`config.mk`:
```
export PLATFORM = asap7
export DESIGN_NAME = fp_mult_arbiter_flat
export DESIGN_NICKNAME = d
export VERILOG_FILES = /design/src/rtl/fp_mult_arbiter_if.sv /design/src/rtl/fp_mult_arbiter.sv /design/src/flat_wrapper.sv
export SDC_FILE = /design/constraint.sdc
export NUM_CORES = 1
export LEC_CHECK = 0
export ABC_AREA = 1
export BUFFER_PORTS_ARGS = -buffer_cell BUFx4_ASAP7_75t_R
export CORE_MARGIN = 3
export CORE_UTILIZATION = 59
export CORNER = WC
export DETAILED_ROUTE_END_ITERATION = 10
export GPL_TIMING_DRIVEN = 0
export PLACE_DENSITY = 0.95
export SLEW_MARGIN = 40
export SYNTH_ARGS = -nofsm -noshare
export SYNTH_HDL_FRONTEND = slang
export SYNTH_SLANG_ARGS = --single-unit
```
`constraint.sdc`:
```
# times in ps, capacitances in fF
create_clock -name clk -period 1290 [get_ports clk]
set_input_delay 64.5 -clock clk [delete_from_list [all_inputs] [get_ports clk]]
set_output_delay 64.5 -clock clk [all_outputs]
set_load 1 [all_outputs]
```
`src/rtl/fp_mult_arbiter_if.sv`:
```
// Bundle between the requester array / response consumer / shared multiplier
// and the fp_mult_arbiter controller.
interface fp_mult_arbiter_if #(
  parameter int NUM_REQ = 4
);
  localparam int ID_W = (NUM_REQ > 2) ? $clog2(NUM_REQ) : 1;

  logic [NUM_REQ-1:0]    req_valid;
  logic [NUM_REQ-1:0]    req_ready;
  logic [32*NUM_REQ-1:0] req_a;
  logic [32*NUM_REQ-1:0] req_b;
  logic                  resp_valid;
  logic                  resp_ready;
  logic [ID_W-1:0]       resp_id;
  logic [31:0]           resp_result;
  logic [31:0]           mult_a;
  logic [31:0]           mult_b;
  logic [31:0]           mult_result;
  logic                  busy;

  modport slave (
    input  req_valid, req_a, req_b, resp_ready, mult_result,
    output req_ready, resp_valid, resp_id, resp_result, mult_a, mult_b, busy
  );

  modport master (
    output req_valid, req_a, req_b, resp_ready, mult_result,
    input  req_ready, resp_valid, resp_id, resp_result, mult_a, mult_b, busy
  );
endinterface

```
`src/rtl/fp_mult_arbiter.sv`:
```
// Round-robin sharing of one pipelined FP multiplier among NUM_REQ requesters,
// with an ID tag pipeline and a credit-protected response FIFO.
module fp_mult_arbiter #(
  parameter int NUM_REQ      = 4,
  parameter int MULT_LATENCY = 1,
  parameter int RESP_DEPTH   = 4
) (
  input logic              clk,
  input logic              rst,
  fp_mult_arbiter_if.slave bus
);
  localparam int ID_W  = (NUM_REQ > 2) ? $clog2(NUM_REQ) : 1;
  localparam int PTR_W = (RESP_DEPTH > 2) ? $clog2(RESP_DEPTH) : 1;
  localparam int CNT_W = $clog2(RESP_DEPTH + 1);
  localparam int NSTG  = MULT_LATENCY + 1;

  logic [ID_W-1:0]    ptr;
  logic [ID_W-1:0]    cand;
  logic [ID_W-1:0]    grant_id;
  logic               grant_any;
  logic [NUM_REQ-1:0] grant;
  logic               hs;
  logic               can_issue;
  logic [31:0]        sel_a;
  logic [31:0]        sel_b;
  int                 inflight;

  logic [NSTG-1:0]    stg_vld;
  logic [ID_W-1:0]    stg_id [NSTG];

  logic [ID_W-1:0]    fifo_id   [RESP_DEPTH];
  logic [31:0]        fifo_data [RESP_DEPTH];
  logic [PTR_W-1:0]   wr_ptr;
  logic [PTR_W-1:0]   rd_ptr;
  logic [CNT_W-1:0]   fifo_count;
  logic               push;
  logic               pop;

  function automatic logic [PTR_W-1:0] ptr_inc(input logic [PTR_W-1:0] p);
    return (p == PTR_W'(RESP_DEPTH - 1)) ? '0 : p + 1'b1;
  endfunction

  always_comb begin
    inflight = 0;
    for (int s = 0; s < NSTG; s++) inflight += int'(stg_vld[s]);
  end

  // Credits are taken from registered counts only, so a same-cycle pop never frees a slot early.
  assign can_issue = (inflight + int'(fifo_count)) < RESP_DEPTH;

  // Scan from ptr+NUM_REQ down to ptr+1 so the lowest offset above ptr wins.
  always_comb begin
    cand      = '0;
    grant_id  = '0;
    grant_any = 1'b0;
    grant     = '0;
    for (int k = NUM_REQ; k >= 1; k--) begin
      cand = ID_W'((int'(ptr) + k) % NUM_REQ);
      if (bus.req_valid[cand]) begin
        grant_id  = cand;
        grant_any = 1'b1;
      end
    end
    if (grant_any && can_issue && !rst) grant[grant_id] = 1'b1;
  end

  assign hs            = |grant;
  assign bus.req_ready = grant;

  always_comb begin
    sel_a = '0;
    sel_b = '0;
    for (int i = 0; i < NUM_REQ; i++) begin
      if (grant[i]) begin
        sel_a = bus.req_a[32*i +: 32];
        sel_b = bus.req_b[32*i +: 32];
      end
    end
  end

  always_ff @(posedge clk) begin
    if (rst) begin
      ptr        <= ID_W'(NUM_REQ - 1);
      bus.mult_a <= '0;
      bus.mult_b <= '0;
      stg_vld    <= '0;
      for (int s = 0; s < NSTG; s++) stg_id[s] <= '0;
    end else begin
      stg_vld[0] <= hs;
      stg_id[0]  <= grant_id;
      for (int s = 1; s < NSTG; s++) begin
        stg_vld[s] <= stg_vld[s-1];
        stg_id[s]  <= stg_id[s-1];
      end
      if (hs) begin
        ptr        <= grant_id;
        bus.mult_a <= sel_a;
        bus.mult_b <= sel_b;
      end
    end
  end

  assign push = stg_vld[NSTG-1];
  assign pop  = bus.resp_valid & bus.resp_ready;

  always_ff @(posedge clk) begin
    if (rst) begin
      wr_ptr     <= '0;
      rd_ptr     <= '0;
      fifo_count <= '0;
    end else begin
      if (push) wr_ptr <= ptr_inc(wr_ptr);
      if (pop)  rd_ptr <= ptr_inc(rd_ptr);
      if (push && !pop)      fifo_count <= fifo_count + CNT_W'(1);
      else if (!push && pop) fifo_count <= fifo_count - CNT_W'(1);
    end
  end

  always_ff @(posedge clk) begin
    if (push && !rst) begin
      fifo_id[wr_ptr]   <= stg_id[NSTG-1];
      fifo_data[wr_ptr] <= bus.mult_result;
    end
  end

  assign bus.resp_valid  = (fifo_count != '0);
  assign bus.resp_id     = bus.resp_valid ? fifo_id[rd_ptr]   : '0;
  assign bus.resp_result = bus.resp_valid ? fifo_data[rd_ptr] : '0;
  assign bus.busy        = !rst && ((inflight != 0) || (fifo_count != '0));

endmodule

```
`src/flat_wrapper.sv`:
```
// flat-port wrapper written by rule: the top's interface ports become plain ports
module fp_mult_arbiter_flat 
#(
  parameter int NUM_REQ      = 4,
  parameter int MULT_LATENCY = 1,
  parameter int RESP_DEPTH   = 4
)
  (clk, rst, bus_req_valid, bus_req_a, bus_req_b, bus_resp_ready, bus_mult_result, bus_req_ready, bus_resp_valid, bus_resp_id, bus_resp_result, bus_mult_a, bus_mult_b, bus_busy);
  fp_mult_arbiter_if #(.NUM_REQ(NUM_REQ)) bus_i ();
  input logic clk;
  input logic rst;
  input wire logic [$bits(bus_i.req_valid)-1:0] bus_req_valid;
  input wire logic [$bits(bus_i.req_a)-1:0] bus_req_a;
  input wire logic [$bits(bus_i.req_b)-1:0] bus_req_b;
  input wire logic [$bits(bus_i.resp_ready)-1:0] bus_resp_ready;
  input wire logic [$bits(bus_i.mult_result)-1:0] bus_mult_result;
  output wire logic [$bits(bus_i.req_ready)-1:0] bus_req_ready;
  output wire logic [$bits(bus_i.resp_valid)-1:0] bus_resp_valid;
  output wire logic [$bits(bus_i.resp_id)-1:0] bus_resp_id;
  output wire logic [$bits(bus_i.resp_result)-1:0] bus_resp_result;
  output wire logic [$bits(bus_i.mult_a)-1:0] bus_mult_a;
  output wire logic [$bits(bus_i.mult_b)-1:0] bus_mult_b;
  output wire logic [$bits(bus_i.busy)-1:0] bus_busy;
  assign bus_i.req_valid = bus_req_valid;
  assign bus_i.req_a = bus_req_a;
  assign bus_i.req_b = bus_req_b;
  assign bus_i.resp_ready = bus_resp_ready;
  assign bus_i.mult_result = bus_mult_result;
  assign bus_req_ready = bus_i.req_ready;
  assign bus_resp_valid = bus_i.resp_valid;
  assign bus_resp_id = bus_i.resp_id;
  assign bus_resp_result = bus_i.resp_result;
  assign bus_mult_a = bus_i.mult_a;
  assign bus_mult_b = bus_i.mult_b;
  assign bus_busy = bus_i.busy;
  fp_mult_arbiter #(.NUM_REQ(NUM_REQ), .MULT_LATENCY(MULT_LATENCY), .RESP_DEPTH(RESP_DEPTH)) u_core (.clk(clk), .rst(rst), .bus(bus_i));
endmodule
```
==> results of run 1 <==
-- where the power goes --
part	leakage, nW	switching, mW	total [mW]	internal, mW
logic	2440	0.317	0.571	0.252
registers	662	0.0366	0.294	0.257
clock network	107	0.0547	0.121	0.0662
-- per-layer routing --
| metal | global-route usage, % | wire [µm] | vias up |
|---|---|---|---|
| M7 | 0 | 0 | - |
| M6 | 0 | 2 | 0 |
| M5 | 6.85 | 566 | 6 |
| M4 | 12.1 | 1570 | 319 |
| M3 | 28.8 | 3210 | 1785 |
| M2 | 25.5 | 1840 | 9133 |
| M1 | - | - | 6426 |
-- area by class of cell --
type,instances,area (µm²),share of cell area (%)
tap,130,3.79,1.47
clock buffer,42,5.99,2.33
timing repair buffer,655,59.4,23.1
buffer,121,10.3,4.00
multi-input combinational,1050,107,41.7
inverter,165,7.22,2.81
sequential,217,63.3,24.6
-- worst register-to-register path, delay by kind of cell, from the launching register on --
| kind | cells | stage delay [ps] |
|---|---|---|
| compound gates | 4 | 122 |
| buf+inv | 5 | 196 |
| flops | 1 | 104 |
| simple gates | 5 | 218 |
-- timing repair --
item,CTS,global route
hold buffers,256,1
endpoints found under the setup margin,0,0
hold endpoints to repair,197,1
setup buffers,0,0
-- layout by cell type, fill, tap and decap left out --
master,n
AND2x2,10
AND3x1,10
AO21x1,342
AO32x1,1
AOI211x1,1
AOI21x1,105
AOI22x1,1
BUFx10,1
BUFx2,355
BUFx3,7
BUFx4,401
BUFx4f,19
BUFx6f,11
BUFx8,24
DFFHQNx1,217
INVx1,165
NAND2x1,148
NAND2x2,4
NAND3x1,128
NOR2x1,215
NOR2x2,1
OA21x2,5
OAI21x1,75
OR3x1,2
XNOR2x2,1
XOR2x2,1
-- sequential cells by signal, summed over array words and instances, names as in the netlist, 3 cells and up, named ones only --
register,count
u_core.bus.mult_a,32
u_core.stg_id,4
u_core.fifo_data,128
u_core.bus.mult_b,32
u_core.fifo_count,3
u_core.fifo_id,8
-- worst paths after layout --
kind	end	slack, ps
worst max register to register	u_core.bus.mult_a[31]$_SDFFE_PP0P_	640
worst min-delay path	u_core.fifo_count[0]$_SDFFE_PP0P_	16
worst min register to register	u_core.stg_id[0][3]$_SDFF_PP0_	73
worst max-delay path	bus_req_ready[1]	478
-- logic make-up (layout without fill, tap and decap cells) --
kind of cell | count (synthesis) | count (layout) | share of synthesized area, %
AND/OR/NAND/NOR | 518 | 518 | 29.2
flip-flops | 217 | 217 | 33.7
XOR/XNOR | 2 | 2 | 0.171
buffers and inverters | 286 | 983 | 9.32
AO/OA/AOI/OAI | 530 | 530 | 27.6
-- cells in the mapped netlist --
master	count
AND3x1	10
DFFHQNx1	217
AO32x1	1
BUFx4f	13
AO21x1	342
NAND2x1	148
OA21x2	5
BUFx3	7
BUFx2	90
AND2x2	10
NOR2x2	1
BUFx6f	11
XNOR2x2	1
OR3x1	2
AOI21x1	105
AOI22x1	1
NOR2x1	215
OAI21x1	75
NAND3x1	128
NAND2x2	4
AOI211x1	1
XOR2x2	1
INVx1	165
-- metrics by stage --
step | std cells | total power [mW] | util (%) | hold slack, ps | cell area, µm²
floorplan | 1553 | 0.691 | - | 71.7 | 188
global placement | 2081 | 0.819 | 74.3 | 71.9 | 232
detailed placement | 2081 | 0.828 | 74.3 | 72.7 | 232
CTS | 2379 | 0.967 | 82.2 | 0.117 | 257
global route | 2380 | 1.01 | 82.2 | 12.5 | 257
finish | 2380 | 0.986 | 82.2 | 16.3 | 257
==> out/metrics.cfg, run 1 <==
[run_status]
status = completed

[synth]
yosys_warnings = 1
synth_top_area_share_pct = 33.7
ys_types = 23
avgSynthCellArea_um2 = 0.121
synth_nets = 1848
synth_area_um2 = 188
synth.area.top_cells = DFFHQNx1 (34%), AO21x1 (16%), NAND3x1 (11%)
seq_area_frac_synth_pct = 33.7
syn_inst = 1553
yosys.area.top_type = DFFHQNx1
ys_ff_latch = 217

[clock_tree]
cts_resized = 0
cts.clk_slew.worst_paths_ps = 24
clk_latency_ps = 144
htree_levels = 1
cts_max_path_buffers = 3
cts_tree = built
cts_sinks = 217
cts_buffers = 27
cts_root_buffer = BUFx4

[setup_path]
cp_num_cells = 12
crit_path_top_delay_cell = DFFHQNx1
path_class = flip-flop to output port
crit_path_frequent_cell = INVx1
crit_path_end_kind = output port
cp_max_fo = 10
regToRegStartpoint = u_core.ptr[0]$_SDFFE_PP1P_
worstPathArrival_ps = 747
required_ps = 1226
worst-path-buf-inv = 6
r2r.worst_path.cells = 14
start_kind = flip-flop
startpoint = u_core.ptr[0]$_SDFFE_PP1P_
cp_cell_sequence = INVx1 -> AND2x2 -> OAI21x1 -> INVx1 -> NOR2x1 -> INVx1 -> OAI21x1 -> NOR2x2 -> NAND2x2 -> BUFx2 -> INVx1 -> BUFx4
crit_family = buffers and inverters
cpPeakStageDelay_ps = 104

[timing]
rsz0062_at_grt = false
finalSetupTns_ps = 0
worstMarginPinSlew_ps = 126
final-max-slew-violation-count = 0
fin_skew_ps = 11.6
setup_ws_ps = 478
post-route-period-util_pct = 62.9
setup_viol = 0
max_freq_mhz = 1230
fin_crit_ps = 812
hold_viol_final = 0
slew_headroom_pct = 60.8

[hold_path]
min_path_type = input port to flip-flop
hp-start = rst
hold_path_depth = 4

[routing]
drc = 0
first_iter_violations = 312
routedWlPerCell_um = 3.02
drt_first_pass_iters = 4
ant_nets = 0
via_per_inst = 7.42
via_count = 17700
drt-total-wl_um = 7190

[floorplan]
initial_core_util_pct = 60.1
core_um2 = 313
fp.dieH_um = 23.8
rows = 65
top_level_ports = 399
die_width_um = 23.8
fp.dieArea_um2 = 569

[global_routing]
grt_pass1_vias = 17100
grt_use_total_pct = 14.9
grt_overflow = 0
grt_max_degree = 13
grt_pass1_wl_um = 10400

[run]
drv_cap = 0

[final_layout]
fin_nets = 2532
fillers = 1036
drive_gt1_share_pct = 37.3
syn_to_final_growth_pct = 36.8
antennaDiodeCount = 0

[placed_design]
portBuffers = 398
place.gp.congestion = 0.607
dp_hpwl_um = 5070
dp_slack_ps = 639

[power_and_ir_drop]
power_leakage_nw = 3210
ir_drop_mv = 1.73
p_per_area_nw_per_um2 = 3840

Note: power is estimated with default switching activity, not from simulation.
==> inputs of run 2 (changes only) <==
--- a/config.mk
+++ b/config.mk
@@ -8,11 +8,11 @@
 export ABC_AREA = 1
 export BUFFER_PORTS_ARGS = -buffer_cell BUFx4_ASAP7_75t_R
 export CORE_MARGIN = 3
-export CORE_UTILIZATION = 59
+export CORE_UTILIZATION = 54
 export CORNER = WC
 export DETAILED_ROUTE_END_ITERATION = 10
 export GPL_TIMING_DRIVEN = 0
-export PLACE_DENSITY = 0.95
+export PLACE_DENSITY = 0.93
 export SLEW_MARGIN = 40
 export SYNTH_ARGS = -nofsm -noshare
 export SYNTH_HDL_FRONTEND = slang
==> constraint.sdc (replaced) <==
# times in ps, capacitances in fF
create_clock -name clk -period 805 [get_ports clk]
set_input_delay 40.25 -clock clk [delete_from_list [all_inputs] [get_ports clk]]
set_output_delay 40.25 -clock clk [all_outputs]
set_load 1 [all_outputs]
==> run 2 against run 1 <==
Net effect: critical path depth unchanged; combinational power increased by 79%; register-to-register slack got worse by 570 ps; sequential share of layout area decreased by 1.7 points; critical path type unchanged.
==> out/metrics.cfg, run 2 (synthesized netlist as in run 1, its figures left out) <==
[floorplan]
initial_core_util_pct = 54.9  ; -5.1 points
rows = 68  ; +4.6%
die_width_um = 24.7  ; +3.4%
top_level_ports = 399  ; unchanged
core_um2 = 342  ; +9.4%
fp.dieArea_um2 = 608  ; +6.9%
fp.dieH_um = 24.7  ; +3.4%

[routing]
via_per_inst = 7.63  ; +2.8%
ant_nets = 0  ; unchanged
drc = 0  ; unchanged
via_count = 20200  ; +14%
routedWlPerCell_um = 3.21  ; +6.3%
dr_wl_m3_um = 3740  ; +17%
wl_m4_um = 1900  ; +22%
wl_m2_um = 2060  ; +12%
drt_first_pass_iters = 6  ; +2
drt-total-wl_um = 8480  ; +18%
first_iter_violations = 504  ; +62%

[timing]
worstMarginPinSlew_ps = 148  ; +22.2 ps
max_freq_mhz = 1260
hold_viol_final = 0  ; unchanged
final-max-slew-violation-count = 0  ; unchanged
fin_skew_ps = 10.9  ; -0.703 ps
fin_crit_ps = 796
rsz0062_at_grt = false
slew_headroom_pct = 53.8  ; -6.9 points
setup_ws_ps = 8.66  ; -469 ps
setup_viol = 0  ; unchanged
finalSetupTns_ps = 0  ; unchanged
post-route-period-util_pct = 98.9
holdWs_ps = 4.28  ; -12.0 ps

[final_layout]
final_area_um2 = 276  ; +7.5%
instances_no_fill = 2642  ; +11%
syn_to_final_growth_pct = 47.1
drive_gt1_share_pct = 43.7  ; +6.4 points
fin_util_pct = 80.8  ; -1.4 points
layout_common_cells = BUFx2 (602), BUFx4 (401), AO21x1 (342)
largest_reg_flops = 128  ; unchanged
antennaDiodeCount = 0  ; unchanged
layout_commonest_cell = BUFx2
reg.largest.list = u_core.fifo_data (128), u_core.bus.mult_a (32), u_core.bus.mult_b (32)
fin_nets = 2780  ; +9.8%
top_register = u_core.fifo_data

[placed_design]
place_area_um2 = 232  ; about the same
dp_hpwl_um = 5030  ; -0.77%
portBuffers = 398  ; unchanged
dp_slack_ps = 188  ; -451 ps
place.gp.congestion = 0.617  ; +1.7%
place_inst = 2087  ; +0.29%

[setup_path]
required_ps = 765  ; -461 ps
worstPathArrival_ps = 756  ; +9 ps
cp_max_fo = 10  ; unchanged
start_kind = flip-flop
path_class = flip-flop to output port
crit_path_end_kind = output port

[clock_tree]
cts_resized = 0  ; unchanged
clk_latency_ps = 149  ; +5 ps
cts_max_path_buffers = 3  ; unchanged
htree_levels = 1  ; unchanged
cts.clk_slew.worst_paths_ps = 25  ; +2 ps
cts_setup_buffers = 0  ; unchanged
cts_sinks = 217  ; unchanged
cts_buffers = 27  ; unchanged
cts_root_buffer = BUFx4
cts_tree = built

[power_and_ir_drop]
p_per_area_nw_per_um2 = 6190  ; +61%
power_leakage_nw = 3510  ; +9.5%
ir_drop_mv = 2.72  ; +57%
finalPower_mw = 1.71  ; +74%

[global_routing]
grt_max_degree = 14  ; +1
grt_pass1_vias = 18000  ; +5.5%
grt_use_total_pct = 14.5  ; -0.33 points
grt_overflow = 0  ; unchanged
grt_pass1_wl_um = 11000  ; +6.1%

[run]
drv_cap = 0  ; unchanged

[hold_path]
min_path_type = input port to flip-flop

[run_status]
status = completed

[run 2: per-layer routing]
layer | track usage (%) | vias up
M1 | - | 6930
M2 | 25.2 | 10100
M3 | 28.4 | 2608
M4 | 11.4 | 541
M5 | 6.54 | 16
M6 | 0.0793 | 6
M7 | 0 | -
[run 2: final cells by class]
class	instances	area, µm²
fill	1032	65.7
clock inverter	4	0.292
clock buffer	46	6.77
tap	136	3.97
multi-input combinational	1050	107
timing repair buffer	904	77.5
inverter	165	7.22
buffer	120	10.2
sequential	217	63.3
[run 2: report_power, final]
group / leakage (nW) / internal, mW / switching, mW
Combinational: 2720 / 0.460 / 0.555
Sequential: 662 / 0.411 / 0.0613
Clock: 127 / 0.122 / 0.0980
Total: 3510 / 0.993 / 0.714
[run 2: worst paths after layout]
path	from	to	slack (ps)	depth (start not counted)
hold reg to reg	u_core.stg_id[0][0]$_SDFF_PP0_	u_core.stg_id[0][2]$_SDFF_PP0_	69	1
hold / removal	bus_req_a[119]	u_core.bus.mult_a[23]$_SDFFE_PP0P_	4	6
setup reg to reg	u_core.ptr[0]$_SDFFE_PP1P_	u_core.bus.mult_b[20]$_SDFFE_PP0P_	70	15
setup / recovery	u_core.ptr[0]$_SDFFE_PP1P_	bus_req_ready[3]	9	12
[run 2: repair_timing]
| action | in CTS | in global routing |
|---|---|---|
| setup endpoints to repair | 0 | 1 |
| hold buffers | 429 | 77 |
| hold endpoints to repair | 200 | 39 |
[run 2: critical path, stage by stage (launching register included)]
cell and delay (ps):
DFFHQNx1 103, INVx1 51, NAND2x1 30, NAND2x1 23, INVx1 22, NAND2x1 24, OAI21x1 63, AOI21x1 29
BUFx3 48, NAND2x2 52, BUFx2 83, INVx1 26, BUFx4 46
==> inputs of run 3 (changes only) <==
--- a/config.mk
+++ b/config.mk
@@ -5,15 +5,14 @@
 export SDC_FILE = /design/constraint.sdc
 export NUM_CORES = 1
 export LEC_CHECK = 0
-export ABC_AREA = 1
 export BUFFER_PORTS_ARGS = -buffer_cell BUFx4_ASAP7_75t_R
 export CORE_MARGIN = 3
 export CORE_UTILIZATION = 54
 export CORNER = WC
 export DETAILED_ROUTE_END_ITERATION = 10
 export GPL_TIMING_DRIVEN = 0
-export PLACE_DENSITY = 0.93
-export SLEW_MARGIN = 40
+export PLACE_DENSITY = 0.94
+export SLEW_MARGIN = 0
 export SYNTH_ARGS = -nofsm -noshare
 export SYNTH_HDL_FRONTEND = slang
 export SYNTH_SLANG_ARGS = --single-unit
==> run 3 against run 2 <==
Net effect: die area fell by 6.9%; fmax rose by 16%; setup slack improved by 110 ps; sequential power fell by 23%; synthesized area fell by 9.1%; non-clock buffer count fell by 113; routed wire length fell by 8.8%; register-to-register slack improved by 170 ps; clock power rose by 3%; clock-buffer cell count rose by 2; sequential cell count did not move; power fell by 46%; critical endpoint is now bus_req_ready[2]; largest power group is now registers.
==> out/metrics.cfg, run 3 <==
[power_and_ir_drop]
power_leakage_nw = 3420  ; -2.7%
finalPower_mw = 0.918  ; -46%
sw_frac_of_total_pct = 28.0  ; -14 points
intPower_mw = 0.658  ; -34%
ir_drop_mv = 1.56  ; -43%
seq_power_share_pct = 39.5  ; +12 points
p_per_area_nw_per_um2 = 3660  ; -41%
clockPowerShare_pct = 24.8  ; +12 points
power_frac_comb_pct = 35.7  ; -24 points
p_sw_mw = 0.257  ; -64%

[setup_path]
start_kind = flip-flop
required_ps = 765  ; about the same
reg2reg_to = u_core.bus.mult_b[7]$_SDFFE_PP0P_
path_class = flip-flop to output port
r2r.worst_path.cells = 12  ; -3
regToRegStartpoint = u_core.ptr[1]$_SDFFE_PP1P_
endpoint = bus_req_ready[2]
rrSetupSlack_ps = 240  ; +170 ps
worstPathArrival_ps = 647  ; -109 ps
startpoint = u_core.fifo_count[0]$_SDFFE_PP0P_
cp_max_fo = 10  ; unchanged
crit_path_end_kind = output port

[synth]
yosys_warnings = 1  ; unchanged
syn_inst = 1406  ; -9.5%
ys_types = 30  ; +30%
synth.area.top_cells = DFFHQNx1 (37%), OA21x2 (12%), AO21x1 (8.4%)
synth_top_flop_cell = DFFHQNx1
synth_nets = 1701  ; -8.0%
async_flop_share_pct = 0  ; unchanged
synth_common_cells = DFFHQNx1 (217), OA21x2 (197), AO21x1 (164)
ys_ff_latch = 217  ; unchanged
avgSynthCellArea_um2 = 0.122  ; +0.45%
synth_area_um2 = 171  ; -9.1%
synth.most_common_cell = DFFHQNx1
yosys.area.top_type = DFFHQNx1
synth_top_area_share_pct = 37.0  ; +3.4 points
seq_area_frac_synth_pct = 37.0  ; +3.4 points

[timing]
final-max-slew-violation-count = 0  ; unchanged
fin_crit_ps = 687  ; -109 ps
slew_headroom_pct = 67.2  ; +13 points
worstMarginPinSlew_ps = 105  ; -42.7 ps
hold_viol_final = 0  ; unchanged
max_freq_mhz = 1460  ; +16%
rsz0062_at_grt = false
holdWs_ps = 5.64  ; +1.36 ps
setup_viol = 0  ; unchanged
finalSetupTns_ps = 0  ; unchanged
post-route-period-util_pct = 85.4  ; -14 points
setup_ws_ps = 118  ; +109 ps
fin_skew_ps = 11.4  ; +0.561 ps

[routing]
drt-total-wl_um = 7740  ; -8.8%
ant_nets = 0  ; unchanged
via_count = 18700  ; -7.4%
via_per_inst = 7.87  ; +3.1%
routedWlPerCell_um = 3.26  ; +1.5%
drc = 0  ; unchanged
drt_first_pass_iters = 4  ; -2
first_iter_violations = 506  ; +0.40%

[placed_design]
dp_hpwl_um = 4880  ; -2.9%
place.gp.congestion = 0.615  ; -0.37%
portBuffers = 398  ; unchanged
place_inst = 1932  ; -7.4%
dp_slack_ps = 306  ; +118 ps
place_area_um2 = 215  ; -7.4%

[global_routing]
grt_pass1_vias = 16200  ; -10%
grt_use_total_pct = 14.3  ; -0.27 points
grt_pass1_wl_um = 9960  ; -9.7%
grt_overflow = 0  ; unchanged
grt_max_degree = 14  ; unchanged

[clock_tree]
clk_latency_ps = 149  ; about the same
htree_levels = 1  ; unchanged
cts_resized = 0  ; unchanged
cts_setup_buffers = 0  ; unchanged
cts_buffers = 27  ; unchanged
cts.clk_slew.worst_paths_ps = 25  ; about the same
cts_sinks = 217  ; unchanged
cts_tree = built
cts_max_path_buffers = 3  ; unchanged
cts_root_buffer = BUFx4
cts_hold_buf = 305  ; -29%

[hold_path]
min_path_type = input port to flip-flop
hp-start = bus_req_a[30]

[run]
drv_cap = 0  ; unchanged

[floorplan]
initial_core_util_pct = 55.8  ; +0.89 points
fp.dieArea_um2 = 566  ; -6.9%
die_width_um = 23.8  ; -3.5%
top_level_ports = 399  ; unchanged
fp.dieH_um = 23.8  ; -3.5%
rows = 64  ; -5.9%
core_um2 = 306  ; -11%

[final_layout]
reg.largest.list = u_core.fifo_data (128), u_core.bus.mult_a (32), u_core.bus.mult_b (32)
layout_commonest_cell = BUFx2
fin_util_pct = 82.1  ; +1.3 points
drive_gt1_share_pct = 60.9  ; +17 points
top_register = u_core.fifo_data
fin_nets = 2520  ; -9.4%
instances_no_fill = 2374  ; -10%
regArea_um2 = 63.3  ; unchanged
antennaDiodeCount = 0  ; unchanged
layout_common_cells = BUFx2 (506), BUFx4 (401), DFFHQNx1 (217)
multi_input_area_um2 = 91.5  ; -15%
fillers = 952  ; -7.8%
final_area_um2 = 251  ; -9.1%
largest_reg_flops = 128  ; unchanged
syn_to_final_growth_pct = 47.0  ; about the same

[run_status]
status = completed

-- run 3: changes by cell type after synthesis, moves of 28 or more --
cell,previous run,this run
NOR2x1,215,150
OAI21x1,75,5
AOI21x1,105,1
AND2x2,10,109
OA211x2,0,69
AND3x1,10,38
AO221x1,0,49
NAND3x1,128,0
OA21x2,5,197
AO21x1,342,164
NAND2x1,148,83
-- run 3: kinds of logic (layout without fill, tap and decap cells) --
| logic type | Yosys count | count (layout) | synth area share [%] |
|---|---|---|---|
| AOI/OAI and AO/OA | 502 | 502 | 31.7 |
| and+or+nand+nor | 411 | 411 | 21.3 |
| buffers and inverters | 270 | 1110 | 9.39 |
| DFF | 217 | 217 | 37.0 |
| xor gates and xnor gates | 5 | 5 | 0.469 |
| adders and majority gates | 1 | 1 | 0.0768 |
-- run 3: layout make-up --
class | count | area share [%]
multi-input cells | 919 | 36.4
repair buffers | 790 | 27.5
flip-flops and latches | 217 | 25.2
plain buffers | 121 | 3.79
clock buffers | 48 | 2.89
inverters | 149 | 2.60
well taps | 128 | 1.49
clock inverters | 2 | 0.0580
-- run 3: worst min-delay path by stage --
stage / end / slack, ps / cells after the start
finish: u_core.bus.mult_a[30]$_SDFFE_PP0P_ / 6 / 4
global route: u_core.bus.mult_a[30]$_SDFFE_PP0P_ / -2 / 4
CTS: u_core.bus.mult_b[20]$_SDFFE_PP0P_ / 0.07 / 4
detailed placement: u_core.stg_id[0][3]$_SDFF_PP0_ / 73 / 1
global placement: u_core.stg_id[0][3]$_SDFF_PP0_ / 72 / 1
floorplan: u_core.fifo_data[0][23]$_DFFE_PP_ / 53 / 1
-- run 3: layer usage --
metal  routed length (µm)  global-route usage [%]  vias up
M1                      -                       -     6377
M5                    713                    6.28       22
M7                      8                       0        -
M4                   1670                    11.3      569
M6                     31                   0.518       12
M3                   3450                    28.2     2412
M2                   1860                    24.1     9286
-- run 3: worst max-delay path, cell delays in order (launching register included) --
cell and delay, ps:
DFFHQNx1 73, BUFx2 49, MAJx2 50, OAI21x1 40
INVx1 42, BUFx3 54, AND2x4 51, BUFx3 52
AND2x2 42, BUFx4 41
-- run 3: power groups by stage --
stage          logic, mW  clock network (mW)  registers, mW
6_report           0.328               0.228          0.362
5_1_grt            0.337               0.233          0.365
4_1_cts            0.304               0.223          0.361
3_5_place_dp       0.272                   0          0.368
3_3_place_gp       0.268                   0          0.368
2_1_floorplan      0.189                   0          0.365
